==> config.mk <==
export PLATFORM = asap7
export DESIGN_NAME = codec_adc_rx
export DESIGN_NICKNAME = d
export VERILOG_FILES = /design/src/rtl/codec_adc_rx.sv
export SDC_FILE = /design/constraint.sdc
export NUM_CORES = 1
export LEC_CHECK = 0
export BUFFER_PORTS_ARGS = -buffer_cell BUFx4_ASAP7_75t_R
export CAP_MARGIN = 20
export CELL_PAD_IN_SITES_DETAIL_PLACEMENT = 0
export CELL_PAD_IN_SITES_GLOBAL_PLACEMENT = 1
export CORE_MARGIN = 1.2
export CORE_UTILIZATION = 45
export CORNER = BC
export CTS_BUF_LIST = BUFx4_ASAP7_75t_R BUFx8_ASAP7_75t_R
export CTS_CLUSTER_DIAMETER = 30
export DETAILED_ROUTE_END_ITERATION = 6
export GPL_TIMING_DRIVEN = 0
export PLACE_DENSITY_LB_ADDON = 0.1
export SLEW_MARGIN = 20
export SYNTH_ARGS = -nofsm -noshare
export SYNTH_HDL_FRONTEND = slang
export SYNTH_SLANG_ARGS = --single-unit
==> constraint.sdc <==
# times in ps, capacitances in fF
create_clock -name clk -period 150 [get_ports clk]
set_input_delay 22.5 -clock clk [delete_from_list [all_inputs] [get_ports clk]]
set_output_delay 22.5 -clock clk [all_outputs]
set_load 10 [all_outputs]
==> src/rtl/codec_adc_rx.sv <==
// Serial-audio ADC receiver: resynchronizes the codec's BCLK/LRCK/ADCDAT and
// emits one channel as a parallel sample with a single-cycle ready strobe.
module codec_adc_rx #(
    parameter int WIDTH   = 16,
    parameter int CHANNEL = 0,
    parameter int DELAY   = 1
) (
    input  logic             clk,
    input  logic             reset,
    input  logic             bclk,
    input  logic             lrck,
    input  logic             adcdat,
    output logic [WIDTH-1:0] SampleOut,
    output logic             ready,
    output logic             FrameErr
);

    localparam int             BW        = $clog2(WIDTH + 1);
    localparam logic [BW-1:0]  LAST_BIT  = BW'(WIDTH - 1);
    localparam logic [BW-1:0]  BIT_INC   = BW'(1);
    localparam logic [1:0]     SKIP_LAST = 2'(DELAY - 1);
    localparam logic           CH_LVL    = 1'(CHANNEL);

    localparam logic [1:0] ST_IDLE  = 2'd0;
    localparam logic [1:0] ST_SKIP  = 2'd1;
    localparam logic [1:0] ST_SHIFT = 2'd2;
    localparam logic [1:0] ST_WAIT  = 2'd3;

    logic [2:0]       bclk_q;
    logic [2:0]       lrck_q;
    logic [1:0]       adc_q;
    logic [1:0]       state_q, state_d;
    logic [1:0]       skip_q, skip_d;
    logic [BW-1:0]    bit_q, bit_d;
    logic [WIDTH-1:0] sr_q, sr_d;
    logic             done_q, done_d;
    logic             ferr_d;
    logic [WIDTH-1:0] sample_q;
    logic             ready_q;
    logic             ferr_q;

    logic             bclk_rise_s;
    logic             lrck_edge_s;
    logic [WIDTH-1:0] shift_s;

    assign bclk_rise_s = bclk_q[1] & ~bclk_q[2];
    assign lrck_edge_s = lrck_q[1] ^ lrck_q[2];
    assign shift_s     = {sr_q[WIDTH-2:0], adc_q[1]};

    // Two-flop synchronizers plus one history flop for BCLK/LRCK edge detection.
    always_ff @(posedge clk or negedge reset) begin
        if (!reset) begin
            bclk_q <= 3'b000;
            lrck_q <= 3'b000;
            adc_q  <= 2'b00;
        end else begin
            bclk_q <= {bclk_q[1:0], bclk};
            lrck_q <= {lrck_q[1:0], lrck};
            adc_q  <= {adc_q[0], adcdat};
        end
    end

    // Frame FSM; an LRCK edge always wins over a coincident BCLK rise.
    always_comb begin
        state_d = state_q;
        skip_d  = skip_q;
        bit_d   = bit_q;
        sr_d    = sr_q;
        done_d  = 1'b0;
        ferr_d  = 1'b0;
        if (lrck_edge_s) begin
            if ((state_q == ST_SKIP) || (state_q == ST_SHIFT)) begin
                ferr_d = 1'b1;
            end else begin
                ferr_d = 1'b0;
            end
            skip_d = 2'd0;
            bit_d  = '0;
            if (lrck_q[1] != CH_LVL) begin
                state_d = ST_IDLE;
            end else if (DELAY == 0) begin
                state_d = ST_SHIFT;
                if (bclk_rise_s) begin
                    sr_d  = shift_s;
                    bit_d = BIT_INC;
                end else begin
                    sr_d = sr_q;
                end
            end else if (bclk_rise_s && (DELAY == 1)) begin
                state_d = ST_SHIFT;
            end else if (bclk_rise_s) begin
                state_d = ST_SKIP;
                skip_d  = 2'd1;
            end else begin
                state_d = ST_SKIP;
            end
        end else if (bclk_rise_s) begin
            case (state_q)
                ST_SKIP: begin
                    if (skip_q == SKIP_LAST) begin
                        state_d = ST_SHIFT;
                        bit_d   = '0;
                    end else begin
                        skip_d = skip_q + 2'd1;
                    end
                end
                ST_SHIFT: begin
                    sr_d = shift_s;
                    if (bit_q == LAST_BIT) begin
                        state_d = ST_WAIT;
                        bit_d   = '0;
                        done_d  = 1'b1;
                    end else begin
                        bit_d = bit_q + BIT_INC;
                    end
                end
                default: state_d = state_q;
            endcase
        end else begin
            state_d = state_q;
        end
    end

    // FSM and shift-register state.
    always_ff @(posedge clk or negedge reset) begin
        if (!reset) begin
            state_q <= ST_IDLE;
            skip_q  <= 2'd0;
            bit_q   <= '0;
            sr_q    <= '0;
            done_q  <= 1'b0;
        end else begin
            state_q <= state_d;
            skip_q  <= skip_d;
            bit_q   <= bit_d;
            sr_q    <= sr_d;
            done_q  <= done_d;
        end
    end

    // Output register: sample and strobe update together one cycle after completion.
    always_ff @(posedge clk or negedge reset) begin
        if (!reset) begin
            sample_q <= '0;
            ready_q  <= 1'b0;
            ferr_q   <= 1'b0;
        end else begin
            sample_q <= done_q ? sr_q : sample_q;
            ready_q  <= done_q;
            ferr_q   <= ferr_d;
        end
    end

    assign SampleOut = sample_q;
    assign ready     = ready_q;
    assign FrameErr  = ferr_q;

endmodule
==> results of run 1 <==
## sequential cells by signal, summed over array words and instances, names as in the netlist
register / flops
done_q: 1
adc_q: 2
FrameErr: 1
sr_q: 16
SampleOut: 16
bit_q: 5
lrck_q: 3
ready: 1
bclk_q: 3
skip_q: 2
state_q: 2
## area by class of cell
| type | count | area share |
|---|---|---|
| Tie cell | 52 | 0.05353 |
| Tap cell | 62 | 0.04255 |
| Timing Repair Buffer | 44 | 0.09677 |
| Sequential cell | 52 | 0.4640 |
| Buffer | 8 | 0.02334 |
| Inverter | 34 | 0.03569 |
| Clock buffer | 8 | 0.02093 |
| Multi-Input combinational cell | 107 | 0.2632 |
## through the flow
step / setup slack [ps] / total power, uW / cell area (sq um) / TNS, ps
3_3_place_gp: -27.17 / 834.5 / 39.38 / -501.8
2_1_floorplan: -15.77 / 795.1 / 35.33 / -270.1
5_1_grt: -13.04 / 1185 / 42.49 / -241.7
3_5_place_dp: -28.10 / 836.5 / 39.38 / -534.3
4_1_cts: -9.994 / 1151 / 42.19 / -130.7
6_report: -10.47 / 1150 / 42.49 / -155.4
## logic make-up (layout without fill, tap and decap cells)
logic type | Yosys count | in the layout | share of synthesized area
AND/OR/NAND/NOR | 57 | 57 | 0.1615
flip-flops | 52 | 52 | 0.5966
AO/OA/AOI/OAI | 47 | 47 | 0.1549
buffers and inverters | 42 | 94 | 0.07061
XOR/XNOR | 3 | 3 | 0.01500
other | 1 | 52 | 0.001324
## per-layer routing
layer  GRT usage  share of wire
M7             0              0
M6             0              0
M5       0.01873          0.032
M4       0.01709          0.060
M3        0.1019           0.46
M2        0.1223           0.44
## power by group
group / internal, uW / switching [uW] / total (uW) / leakage (uW)
Sequential: 526 / 108 / 635 / 0.00572
Clock: 142 / 156 / 298 / 0.000685
Combinational: 107 / 111 / 218 / 0.0147
## worst paths after layout
path,end,from,cells after the start
min,FrameErr$_DFF_PN0_,reset,2
max in group asynchronous,sr_q[13]$_DFFE_PN0P_,reset,2
max,bit_q[1]$_DFFE_PN0P_,lrck_q[1]$_DFF_PN0_,5
min in group clk,bclk_q[0]$_DFF_PN0_,bclk,3
max reg2reg,bit_q[1]$_DFFE_PN0P_,lrck_q[1]$_DFF_PN0_,5
min reg2reg,adc_q[1]$_DFF_PN0_,adc_q[0]$_DFF_PN0_,1
## repair_timing
action	CTS	global route
endpoints found under the setup margin	26	25
resized for setup	5	3
hold buffers	7	0
endpoints found under the hold margin	53	0
pin swaps	9	3
setup buffers	12	2
cloned	1	0
## worst max-delay path: stages, from the launching register on
cell,delay (ps)
DFFASRHQNx1_ASAP7_75t_R,49
XNOR2x1_ASAP7_75t_R,22
AND3x4_ASAP7_75t_R,28
BUFx6f_ASAP7_75t_R,16
AND4x1_ASAP7_75t_R,20
AO21x2_ASAP7_75t_R,13
## cell usage in the layout, fill, tap and decap left out, drive strengths merged, types with 4 or more instances in the layout
cell,n
TIEHI,52
AOI21,17
AO21,4
BUF,60
OA21,20
DFFASRHQN,52
INV,34
NOR2,5
AND3,20
NAND2,18
==> Implementation_results.wiki, run 1 <==
{| class="wikitable"
! Metric !! Value
|-
| Classification of the worst-slack hold path || input pin to async pin
|-
| Sinks on the clock net || 52
|-
| Max-slew violation count || 0
|-
| Worst voltage drop across the vdd grid || around 7600 uV
|-
| Seq cells post-synth || 52
|-
| Type of origin of the critical path || register
|-
| Ratio of cells with drive above 1 in the final layout || 0.3082
|-
| H-tree depth reported by CTS || 2
|-
| Post-route non-filler standard cell count || 367
|-
| Data required time of the worst path || around 180 ps
|-
| Violated checks || negative setup slack
|-
| Iteration-0 DRC count of the detailed router || 62
|-
| Peak fanout along the critical path || 7
|-
| WL M2 || roughly 220 um
|-
| Area fraction of the dominant cell type after synthesis || 0.5966
|-
| Count of max-cap constraint violations || 0
|-
| Fmax || between 6 and 7 GHz
|-
| Post-detailed-routing wire length || between 500 and 600 um
|-
| Number of warnings issued by yosys || 1
|-
| CTS tree || built
|-
| Fraction of the cycle the final worst path needs || 1.070
|-
| Via density || approximately 5.7
|-
| Static Leakage || roughly 0.021 uW
|-
| Setup slack, reg-to-reg || -10 ps
|-
| Area taken by flip-flops and latches || 19.71 sq um
|-
| Routability congestion estimate from global placement || between 0.5 and 0.6
|-
| Main synth FF type || DFFASRHQNx1_ASAP7_75t_R
|-
| Starting density of the core || 0.4656
|-
| Asr flop ratio synth || 1.000
|-
| Die outline height || about 11 um
|-
| M4 wirelength from detailed routing || around 30 um
|-
| All-Layer GR Usage || 0.05301
|-
| Via count of the first global-routing pass || around 1900
|-
| Global-route wire length before repair || 846 um
|-
| Rel. slew slack || 0.6920
|-
| Distinct cell type count of the synthesized netlist || 30
|-
| Clock root buffer || BUFx4_ASAP7_75t_R
|-
| GRT Residual Overflow || 0
|-
| Library cell with the largest summed area after synthesis || DFFASRHQNx1_ASAP7_75t_R
|-
| Number of endpoints failing setup at the final stage || 25
|-
| Sum of M3 wire segment lengths after detailed routing || 232 um
|-
| Remaining routing DRC violations || 0
|-
| Setup WS post-layout || -10.47 ps
|-
| Layout Skew || ~3 ps
|-
| Number of fill cells || around 400
|-
| Maximum clock insertion buffer count || 2
|-
| I/O pins || 23
|-
| Hold violation count in the final report || 0
|-
| Number of instances in the synthesized netlist || 202
|-
| Pin count of the biggest net entering global routing || 53
|-
| Combined area of all synthesized cells || approximately 33 sq um
|-
| Status || complete, but fails checks
|-
| Post-detail-place hpwl || roughly 330 um
|-
| Post-CTS clock slew at the launch and capture registers of the worst setup and hold paths || 20 ps
|-
| Core footprint || between 70 and 80 sq um
|-
| Clock latency of the later-clocked register in the worst-skew pair || ~43 ps
|-
| Port bufs || 22
|-
| Most instantiated cells after synthesis || 52 x DFFASRHQNx1_ASAP7_75t_R, 33 x INVx1_ASAP7_75t_R, 20 x OA21x2_ASAP7_75t_R
|-
| Average wire per cell in the routed design || between 1 and 1.5 um
|-
| Critical path endpoint category || register
|-
| Post-layout minimum cycle time || 160.5 ps
|-
| Type of the worst setup path || register to register
|-
| Count of nets after finishing || 309
|-
| DP Cell Count || 337
|-
| Horizontal die dimension || between 10 and 15 um
|-
| Final ANT Viol Nets || 0
|-
| Signal arrival time at the worst endpoint || between 150 and 200 ps
|-
| Number of buffers created by CTS || 5
|-
| Avg Synthesized Cell Area || between 0.15 and 0.2 sq um
|-
| Pwr per Cell Area || ~27000 nW/um^2
|-
| Most common cell in the synthesized netlist || DFFASRHQNx1_ASAP7_75t_R
|-
| Number of iterations in the first detailed-routing pass || 2
|-
| Via count of the routed design || around 2100
|-
| Count of antenna diodes in the layout || 0
|-
| Area growth, synth to finish || 28.60%
|-
| Tightest Pin Transition || approximately 100 ps
|-
| Multi-input combinational cell area || approximately 11 sq um
|-
| Synth area leaders || DFFASRHQNx1_ASAP7_75t_R 60%, OA21x2_ASAP7_75t_R 6.2%, AOI21x1_ASAP7_75t_R 6.0%
|-
| Die outline area || ~120 sq um
|-
| Worst hold margin || around 4.0 ps
|-
| Row Count || 31
|-
| Share of the core filled with cells || 0.5987
|-
| RSZ-0062 raised after global routing || true
|-
| Sequential-to-total area share from yosys stat || 0.5966
|}
Note: power is estimated with default switching activity, not from simulation.
==> inputs of run 2 (changes only) <==
--- a/config.mk
+++ b/config.mk
@@ -10,7 +10,7 @@
 export CELL_PAD_IN_SITES_DETAIL_PLACEMENT = 0
 export CELL_PAD_IN_SITES_GLOBAL_PLACEMENT = 1
 export CORE_MARGIN = 1.2
-export CORE_UTILIZATION = 45
+export CORE_UTILIZATION = 40
 export CORNER = BC
 export CTS_BUF_LIST = BUFx4_ASAP7_75t_R BUFx8_ASAP7_75t_R
 export CTS_CLUSTER_DIAMETER = 30
==> run 2 against run 1 <==
  * The flow still finishes with violations (negative setup slack)
  * Routed wire length up 2.0%
  * Sequential share of layout area up 0.37 points
  * Die area up 9.7%
  * Maximum frequency down 2.6%
  * Worst hold slack better by 0.28 ps
  * Register-to-register slack worse by 4 ps
  * Clock power down 6.7%
  * Flip-flop and latch count unchanged
  * Clock skew up 0.50 ps
  * Sequential power about the same
  * Critical path depth unchanged
  * Critical path type unchanged
  * Critical endpoint unchanged
  * Largest power group unchanged
==> Implementation_results.wiki, run 2 (synthesized netlist as in run 1, its figures left out) <==
{| class="wikitable"
! Metric !! Value
|-
| All-Layer GR Usage || 0.04955 (was 0.05301)
|-
| Count of max-cap constraint violations || 0 (unchanged)
|-
| Violated checks || negative setup slack (unchanged)
|-
| Rel. slew slack || 0.6870 (was 0.6920)
|-
| Starting density of the core || 0.4112 (was 0.4656)
|-
| Layout Skew || 3.464 ps (was 2.962 ps)
|-
| Post-CTS clock slew at the launch and capture registers of the worst setup and hold paths || 21 ps (was 20 ps)
|-
| Remaining routing DRC violations || 0 (unchanged)
|-
| Critical path's top delay family || flip-flops (unchanged)
|-
| Max stage delay cell, worst path || DFFASRHQNx1_ASAP7_75t_R (unchanged)
|-
| Classification of the worst-slack hold path || input pin to register (was input pin to async pin)
|-
| Global-route wire length before repair || 877 um (was 846 um)
|-
| Horizontal die dimension || 11.49 um (was 10.97 um)
|-
| Signal arrival time at the worst endpoint || 198 ps (was 193 ps)
|-
| Tot Pwr || 1130 uW (was 1150 uW)
|-
| Hold violation count in the final report || 0 (unchanged)
|-
| Cell-by-cell listing of the critical path || XNOR2x1, AND3x4, BUFx3, AO32x1, AO21x2 (was XNOR2x1, AND3x4, BUFx6f, AND4x1, AO21x2)
|-
| Sum of M3 wire segment lengths after detailed routing || 240 um (was 232 um)
|-
| Core footprint || 80.35 sq um (was 70.96 sq um)
|-
| Type of the worst setup path || register to register (unchanged)
|-
| Count of antenna diodes in the layout || 0 (unchanged)
|-
| Row Count || 33 (was 31)
|-
| Sinks on the clock net || 52 (unchanged)
|-
| Fmax || 6.073 GHz (was 6.232 GHz)
|-
| WL M2 || 218 um (was 222 um)
|-
| Tightest Pin Transition || 100.2 ps (was 98.56 ps)
|-
| WP buf/inv || 1 (unchanged)
|-
| Data required time of the worst path || 183 ps (was 182 ps)
|-
| Final sum of negative setup slack || -230.7 ps (was -155.4 ps)
|-
| Via count of the first global-routing pass || 1885 (was 1912)
|-
| RSZ-0062 raised after global routing || true (unchanged)
|-
| Static Leakage || 0.02061 uW (was 0.02114 uW)
|-
| Max-slew violation count || 0 (unchanged)
|-
| Post-detailed-routing wire length || 512 um (was 502 um)
|-
| Status || complete, but fails checks (unchanged)
|-
| Leading cell types in the layout, fill and taps excluded || 52 x DFFASRHQNx1_ASAP7_75t_R, 52 x TIEHIx1_ASAP7_75t_R, 31 x INVx1_ASAP7_75t_R (was 52 x DFFASRHQNx1_ASAP7_75t_R, 52 x TIEHIx1_ASAP7_75t_R, 32 x INVx1_ASAP7_75t_R)
|-
| Count of nets after finishing || 305 (was 309)
|-
| Clock root buffer || BUFx4_ASAP7_75t_R (unchanged)
|-
| CTS tree || built (unchanged)
|-
| Number of iterations in the first detailed-routing pass || 4 (was 2)
|-
| Type of origin of the critical path || register (unchanged)
|-
| Pin count of the biggest net entering global routing || 53 (unchanged)
|-
| I/O pins || 23 (unchanged)
|-
| Clock latency of the later-clocked register in the worst-skew pair || 44 ps (was 43 ps)
|-
| Average wire per cell in the routed design || 1.395 um (was 1.368 um)
|-
| Post-layout minimum cycle time || 164.7 ps (was 160.5 ps)
|-
| Fraction of the cycle the final worst path needs || 1.098 (was 1.070)
|-
| Worst path max stage delay || 51 ps (was 49 ps)
|-
| Critical path endpoint category || register (unchanged)
|-
| Pwr per Cell Area || 26810 nW/um^2 (was 27060 nW/um^2)
|-
| Final ANT Viol Nets || 0 (unchanged)
|-
| Number of buffers created by CTS || 5 (unchanged)
|-
| Port bufs || 22 (unchanged)
|-
| Number of endpoints failing setup at the final stage || 25 (unchanged)
|-
| Via density || 5.673 (was 5.706)
|-
| Via count of the routed design || 2082 (was 2094)
|-
| GRT Residual Overflow || 0 (unchanged)
|-
| Setup WS post-layout || -14.67 ps (was -10.47 ps)
|-
| Post-detail-place hpwl || 343.8 um (was 332.3 um)
|-
| Maximum clock insertion buffer count || 2 (unchanged)
|-
| Peak fanout along the critical path || 7 (unchanged)
|-
| H-tree depth reported by CTS || 2 (unchanged)
|-
| M4 wirelength from detailed routing || 36 um (was 30 um)
|-
| Share of the core filled with cells || 0.5246 (was 0.5987)
|-
| Die outline area || 132.0 sq um (was 120.3 sq um)
|-
| Area growth, synth to finish || 27.58% (was 28.60%)
|-
| Iteration-0 DRC count of the detailed router || 70 (was 62)
|-
| Die outline height || 11.49 um (was 10.97 um)
|-
| Worst voltage drop across the vdd grid || 6988 uV (was 7579 uV)
|-
| Worst hold margin || 4.247 ps (was 3.968 ps)
|-
| Ratio of cells with drive above 1 in the final layout || 0.3023 (was 0.3082)
|-
| Routability congestion estimate from global placement || 0.5360 (was 0.5132)
|}
==> run 2: cell types whose count changed in the layout (fill, tap and decap cells not counted), moves of 3 or more <==
cell                delta
BUFx4_ASAP7_75t_R      -6
BUFx4f_ASAP7_75t_R     +5
INVx2_ASAP7_75t_R      +3
BUFx3_ASAP7_75t_R      -4
==> run 2: path summary, 6_finish.rpt <==
kind	slack [ps]	depth (start not counted)	end	from
hold reg to reg	31	1	adc_q[1]$_DFF_PN0_	adc_q[0]$_DFF_PN0_
setup reg to reg	-15	5	bit_q[1]$_DFFE_PN0P_	lrck_q[1]$_DFF_PN0_
min in group asynchronous	5	2	skip_q[1]$_DFFE_PN0P_	reset
hold / removal	4	3	lrck_q[0]$_DFF_PN0_	lrck
max in group asynchronous	119	2	sr_q[11]$_DFFE_PN0P_	reset
setup / recovery	-15	5	bit_q[1]$_DFFE_PN0P_	lrck_q[1]$_DFF_PN0_
==> run 2: cell type report <==
class | count | area (sq um)
well taps | 66 | 1.925
inverters | 34 | 1.531
flip-flops and latches | 52 | 19.71
clock buffers | 6 | 0.6853
fillers | 448 | 38.20
tie cells | 52 | 2.274
plain buffers | 8 | 0.9623
clock inverters | 2 | 0.1166
multi-input cells | 107 | 11.12
repair buffers | 40 | 3.820
==> run 2: timing repair <==
item | 4_1_cts | 5_1_grt
endpoints found under the setup margin | 26 | 29
hold buffers | 7 | 0
pin swaps | 9 | 2
endpoints found under the hold margin | 55 | 0
setup buffers | 9 | 1
gates cloned | 1 | 0
gates resized for setup | 4 | 7
==> run 2: where the power goes <==
| part | internal [uW] | switching, uW |
|---|---|---|
| Clock | 115 | 163 |
| Sequential | 526 | 109 |
| Combinational | 106 | 111 |
| Total | 747 | 383 |
==> run 2: per-stage QoR <==
step | worst slack [ps] | area, sq um | instances
5_1_grt | -17.89 | 42.15 | 367
6_report | -14.67 | 42.15 | 367
2_1_floorplan | -15.77 | 35.33 | 253
4_1_cts | -13.52 | 41.90 | 366
3_3_place_gp | -27.39 | 39.50 | 341
3_5_place_dp | -28.57 | 39.50 | 341
==> run 2: tightest hold or removal path, stage by stage <==
cell and delay, ps:
BUFx2_ASAP7_75t_R 10, BUFx4_ASAP7_75t_R 17, BUFx2_ASAP7_75t_R 13
==> run 2: per-layer routing <==
layer	vias to the layer above	share of wire	global-route usage
M3	71	0.47	0.09000
M5	0	0.031	0.01791
M2	1196	0.43	0.1197
M6	0	0	0
M4	15	0.070	0.01735
M7	-	0	0
M1	800	-	-
==> inputs of run 3 (changes only) <==
--- a/config.mk
+++ b/config.mk
@@ -9,7 +9,7 @@
 export CAP_MARGIN = 20
 export CELL_PAD_IN_SITES_DETAIL_PLACEMENT = 0
 export CELL_PAD_IN_SITES_GLOBAL_PLACEMENT = 1
-export CORE_MARGIN = 1.2
+export CORE_MARGIN = 1
 export CORE_UTILIZATION = 40
 export CORNER = BC
 export CTS_BUF_LIST = BUFx4_ASAP7_75t_R BUFx8_ASAP7_75t_R
@@ -17,6 +17,7 @@
 export DETAILED_ROUTE_END_ITERATION = 6
 export GPL_TIMING_DRIVEN = 0
 export PLACE_DENSITY_LB_ADDON = 0.1
+export REMOVE_ABC_BUFFERS = 1
 export SLEW_MARGIN = 20
 export SYNTH_ARGS = -nofsm -noshare
 export SYNTH_HDL_FRONTEND = slang
==> run 3 against run 2 <==
  * The flow still finishes with violations (negative setup slack)
  * Worst setup slack improved by 9.7 ps
  * Cell area rose by 1.7%
  * First-iteration DRC count grew 7.1%
  * Cell count up 1.4%
  * Non-clock buffer count is 1 higher
  * Routed wire length is 6.1% higher
  * Total power about the same
  * Maximum frequency increased by 6.2%
  * Die area fell by 6.8%
  * Global-route usage is 0.67 points higher
  * Largest cell class unchanged
==> Implementation_results.wiki, run 3 (synthesized netlist as in run 1, its figures left out) <==
{| class="wikitable"
! Metric !! Value
|-
| Worst flop-to-flop path startpoint || state_q[1]$_DFFE_PN0P_ (was lrck_q[1]$_DFF_PN0_)
|-
| Data required time of the worst path || 189 ps (was 183 ps)
|-
| Sum of M3 wire segment lengths after detailed routing || 267 um (was 240 um)
|-
| M4 wirelength from detailed routing || 37 um (was 36 um)
|-
| Type of the worst setup path || register to register (unchanged)
|-
| Post-CTS clock slew at the launch and capture registers of the worst setup and hold paths || 21 ps (about the same)
|-
| Critical path endpoint category || register (unchanged)
|-
| Via density || 5.699 (was 5.673)
|-
| Leading cell types in the layout, fill and taps excluded || 52 x DFFASRHQNx1_ASAP7_75t_R, 52 x TIEHIx1_ASAP7_75t_R, 30 x INVx1_ASAP7_75t_R (was 52 x DFFASRHQNx1_ASAP7_75t_R, 52 x TIEHIx1_ASAP7_75t_R, 31 x INVx1_ASAP7_75t_R)
|-
| Count of max-cap constraint violations || 0 (unchanged)
|-
| WP buf/inv || 1 (unchanged)
|-
| Violated checks || negative setup slack (unchanged)
|-
| Port bufs || 22 (unchanged)
|-
| Max-slew violation count || 0 (unchanged)
|-
| Post-placement setup slack || -47.28 ps (was -28.57 ps)
|-
| Average wire per cell in the routed design || 1.460 um (was 1.395 um)
|-
| Routability congestion estimate from global placement || 0.5150 (was 0.5360)
|-
| Multi-input combinational cell area || 11.98 sq um (was 11.12 sq um)
|-
| Number of fill cells || 441 (was 448)
|-
| Final ANT Viol Nets || 0 (unchanged)
|-
| Area taken by flip-flops and latches || 19.71 sq um (unchanged)
|-
| Status || complete, but fails checks (unchanged)
|-
| Design internal power || 737.6 uW (was 747.3 uW)
|-
| Net switching fraction of the power || 0.3474 (was 0.3389)
|-
| Starting density of the core || 0.4112 (unchanged)
|-
| Clock latency of the later-clocked register in the worst-skew pair || 43 ps (was 44 ps)
|-
| Die outline area || 122.9 sq um (was 132.0 sq um)
|-
| Horizontal die dimension || 11.09 um (was 11.49 um)
|-
| Worst voltage drop across the vdd grid || 6856 uV (was 6988 uV)
|-
| Setup slack, reg-to-reg || -5 ps (was -15 ps)
|-
| Final sum of negative setup slack || -42.72 ps (was -230.7 ps)
|-
| I/O pins || 23 (unchanged)
|-
| Core footprint || 80.35 sq um (unchanged)
|-
| Power dissipated by switching net loads || 392.7 uW (was 383.0 uW)
|-
| Classification of the worst-slack hold path || input pin to async pin (was input pin to register)
|-
| Count of antenna diodes in the layout || 0 (unchanged)
|-
| Via count of the first global-routing pass || 1995 (was 1885)
|-
| Rel. slew slack || 0.6431 (was 0.6870)
|-
| Pin count of the biggest net entering global routing || 53 (unchanged)
|-
| GRT Residual Overflow || 0 (unchanged)
|-
| Area growth, synth to finish || 29.79% (was 27.58%)
|-
| Post-layout minimum cycle time || 155.0 ps (was 164.7 ps)
|-
| Worst path max stage delay || 48 ps (was 51 ps)
|-
| Pwr per Cell Area || 26360 nW/um^2 (was 26810 nW/um^2)
|-
| H-tree depth reported by CTS || 2 (unchanged)
|-
| Worst hold margin || 0.7677 ps (was 4.247 ps)
|-
| Clock root buffer || BUFx4_ASAP7_75t_R (unchanged)
|-
| Hold violation count in the final report || 0 (unchanged)
|-
| CTS tree || built (unchanged)
|-
| Signal arrival time at the worst endpoint || 194 ps (was 198 ps)
|-
| Via count of the routed design || 2120 (was 2082)
|-
| Fraction of the cycle the final worst path needs || 1.033 (was 1.098)
|-
| Cell-by-cell listing of the critical path || INVx2, OR5x1, AND3x4, AO221x1 (was XNOR2x1, AND3x4, BUFx3, AO32x1, AO21x2)
|-
| Iteration-0 DRC count of the detailed router || 75 (was 70)
|-
| Number of iterations in the first detailed-routing pass || 4 (unchanged)
|-
| Number of endpoints failing setup at the final stage || 19 (was 25)
|-
| Static Leakage || 0.02131 uW (was 0.02061 uW)
|-
| Critical path's top delay family || simple AND/OR/NAND/NOR gates (was flip-flops)
|-
| RSZ-0062 raised after global routing || true (unchanged)
|-
| Tot Pwr || 1130 uW (about the same)
|-
| Die outline height || 11.09 um (was 11.49 um)
|-
| Maximum clock insertion buffer count || 2 (unchanged)
|-
| Share of the core filled with cells || 0.5337 (was 0.5246)
|-
| Post-detail-place hpwl || 306.7 um (was 343.8 um)
|-
| Depth of the worst register-to-register path || 4 (was 5)
|-
| Part of the total power dissipated in sequential elements || 0.562 (about the same)
|-
| Setup WS post-layout || -4.997 ps (was -14.67 ps)
|-
| Max stage delay cell, worst path || DFFASRHQNx1_ASAP7_75t_R (unchanged)
|-
| Clock power frac || 0.237 (was 0.246)
|-
| Row Count || 33 (unchanged)
|-
| Type of origin of the critical path || register (unchanged)
|-
| Capture instance of the worst register-to-register path || bit_q[2]$_DFFE_PN0P_ (was bit_q[1]$_DFFE_PN0P_)
|-
| Remaining routing DRC violations || 0 (unchanged)
|-
| Sinks on the clock net || 52 (unchanged)
|-
| Layout Skew || 3.089 ps (was 3.464 ps)
|-
| Post-detailed-routing wire length || 543 um (was 512 um)
|-
| WL M2 || 222 um (was 218 um)
|-
| Peak fanout along the critical path || 7 (unchanged)
|-
| Fmax || 6.452 GHz (was 6.073 GHz)
|-
| Global-route wire length before repair || 898 um (was 877 um)
|-
| Number of buffers created by CTS || 5 (unchanged)
|-
| Count of nets after finishing || 310 (was 305)
|-
| Ratio of cells with drive above 1 in the final layout || 0.3170 (was 0.3023)
|-
| All-Layer GR Usage || 0.05628 (was 0.04955)
|-
| Proportion of power drawn by combinational gates || 0.201 (was 0.192)
|-
| Tightest Pin Transition || 114.2 ps (was 100.2 ps)
|}
==> run 3: cell types whose count changed in the layout (fill, tap and decap cells not counted), moves of 2 or more <==
cell / delta
AND3x4_ASAP7_75t_R: +2
BUFx2_ASAP7_75t_R: -5
BUFx3_ASAP7_75t_R: +8
BUFx4_ASAP7_75t_R: +5
BUFx4f_ASAP7_75t_R: -5
INVx3_ASAP7_75t_R: +2
==> run 3: what timing repair did <==
item                       CTS  global route
gates cloned                 3             1
hold buffers                 7             0
setup buffers               15             5
setup endpoints to repair   43            27
pin swaps                    7             8
hold endpoints to repair    42             0
gates resized for setup     10             3
==> run 3: stage by stage <==
step	cell area [sq um]	instances
after floorplan	34.44	245
after global placement	38.61	333
after detailed placement	38.61	333
after CTS	42.21	366
after global routing	42.88	372
final	42.88	372
==> run 3: final cells by class <==
type / instances / area share
Tap cell: 66 / 0.04488
Tie cell: 52 / 0.05304
Clock inverter: 2 / 0.003060
Timing Repair Buffer: 49 / 0.1091
Sequential cell: 52 / 0.4597
Inverter: 34 / 0.03638
Clock buffer: 6 / 0.01428
Multi-Input combinational cell: 111 / 0.2795
==> run 3: worst reg2reg max path: cells and delay by family (launching register included) <==
kind	cells	stage delay (ps)
AND/OR/NAND/NOR	2	65
flip-flops	1	48
buffers and inverters	1	16
AO/OA/AOI/OAI	1	23
==> run 3: power by group through the flow <==
stage	Sequential [uW]	Combinational (uW)	Clock (uW)
2_1_floorplan	641	145	0
3_3_place_gp	654	172	0
3_5_place_dp	653	174	0
4_1_cts	636	220	272
5_1_grt	643	240	285
6_report	635	228	268
==> run 3: worst max path at each step <==
stage / startpoint / to / slack [ps] / cells past startpoint
finish: state_q[1]$_DFFE_PN0P_ / bit_q[2]$_DFFE_PN0P_ / -5 / 4
global route: lrck_q[2]$_DFF_PN0_ / sr_q[9]$_DFFE_PN0P_ / -10 / 5
CTS: lrck_q[2]$_DFF_PN0_ / sr_q[4]$_DFFE_PN0P_ / -9 / 5
detailed placement: lrck_q[2]$_DFF_PN0_ / done_q$_DFF_PN0_ / -47 / 4
global placement: lrck_q[2]$_DFF_PN0_ / done_q$_DFF_PN0_ / -45 / 4
floorplan: lrck_q[2]$_DFF_PN0_ / done_q$_DFF_PN0_ / -26 / 4
==> run 3: routing by layer <==
layer  GRT usage  vias up  share of wire
M3        0.1135       63           0.49
M6             0        0              0
M7             0        -              0
M2        0.1236     1225           0.41
M4       0.02070       15          0.068
M1             -      817              -
M5       0.01775        0          0.029
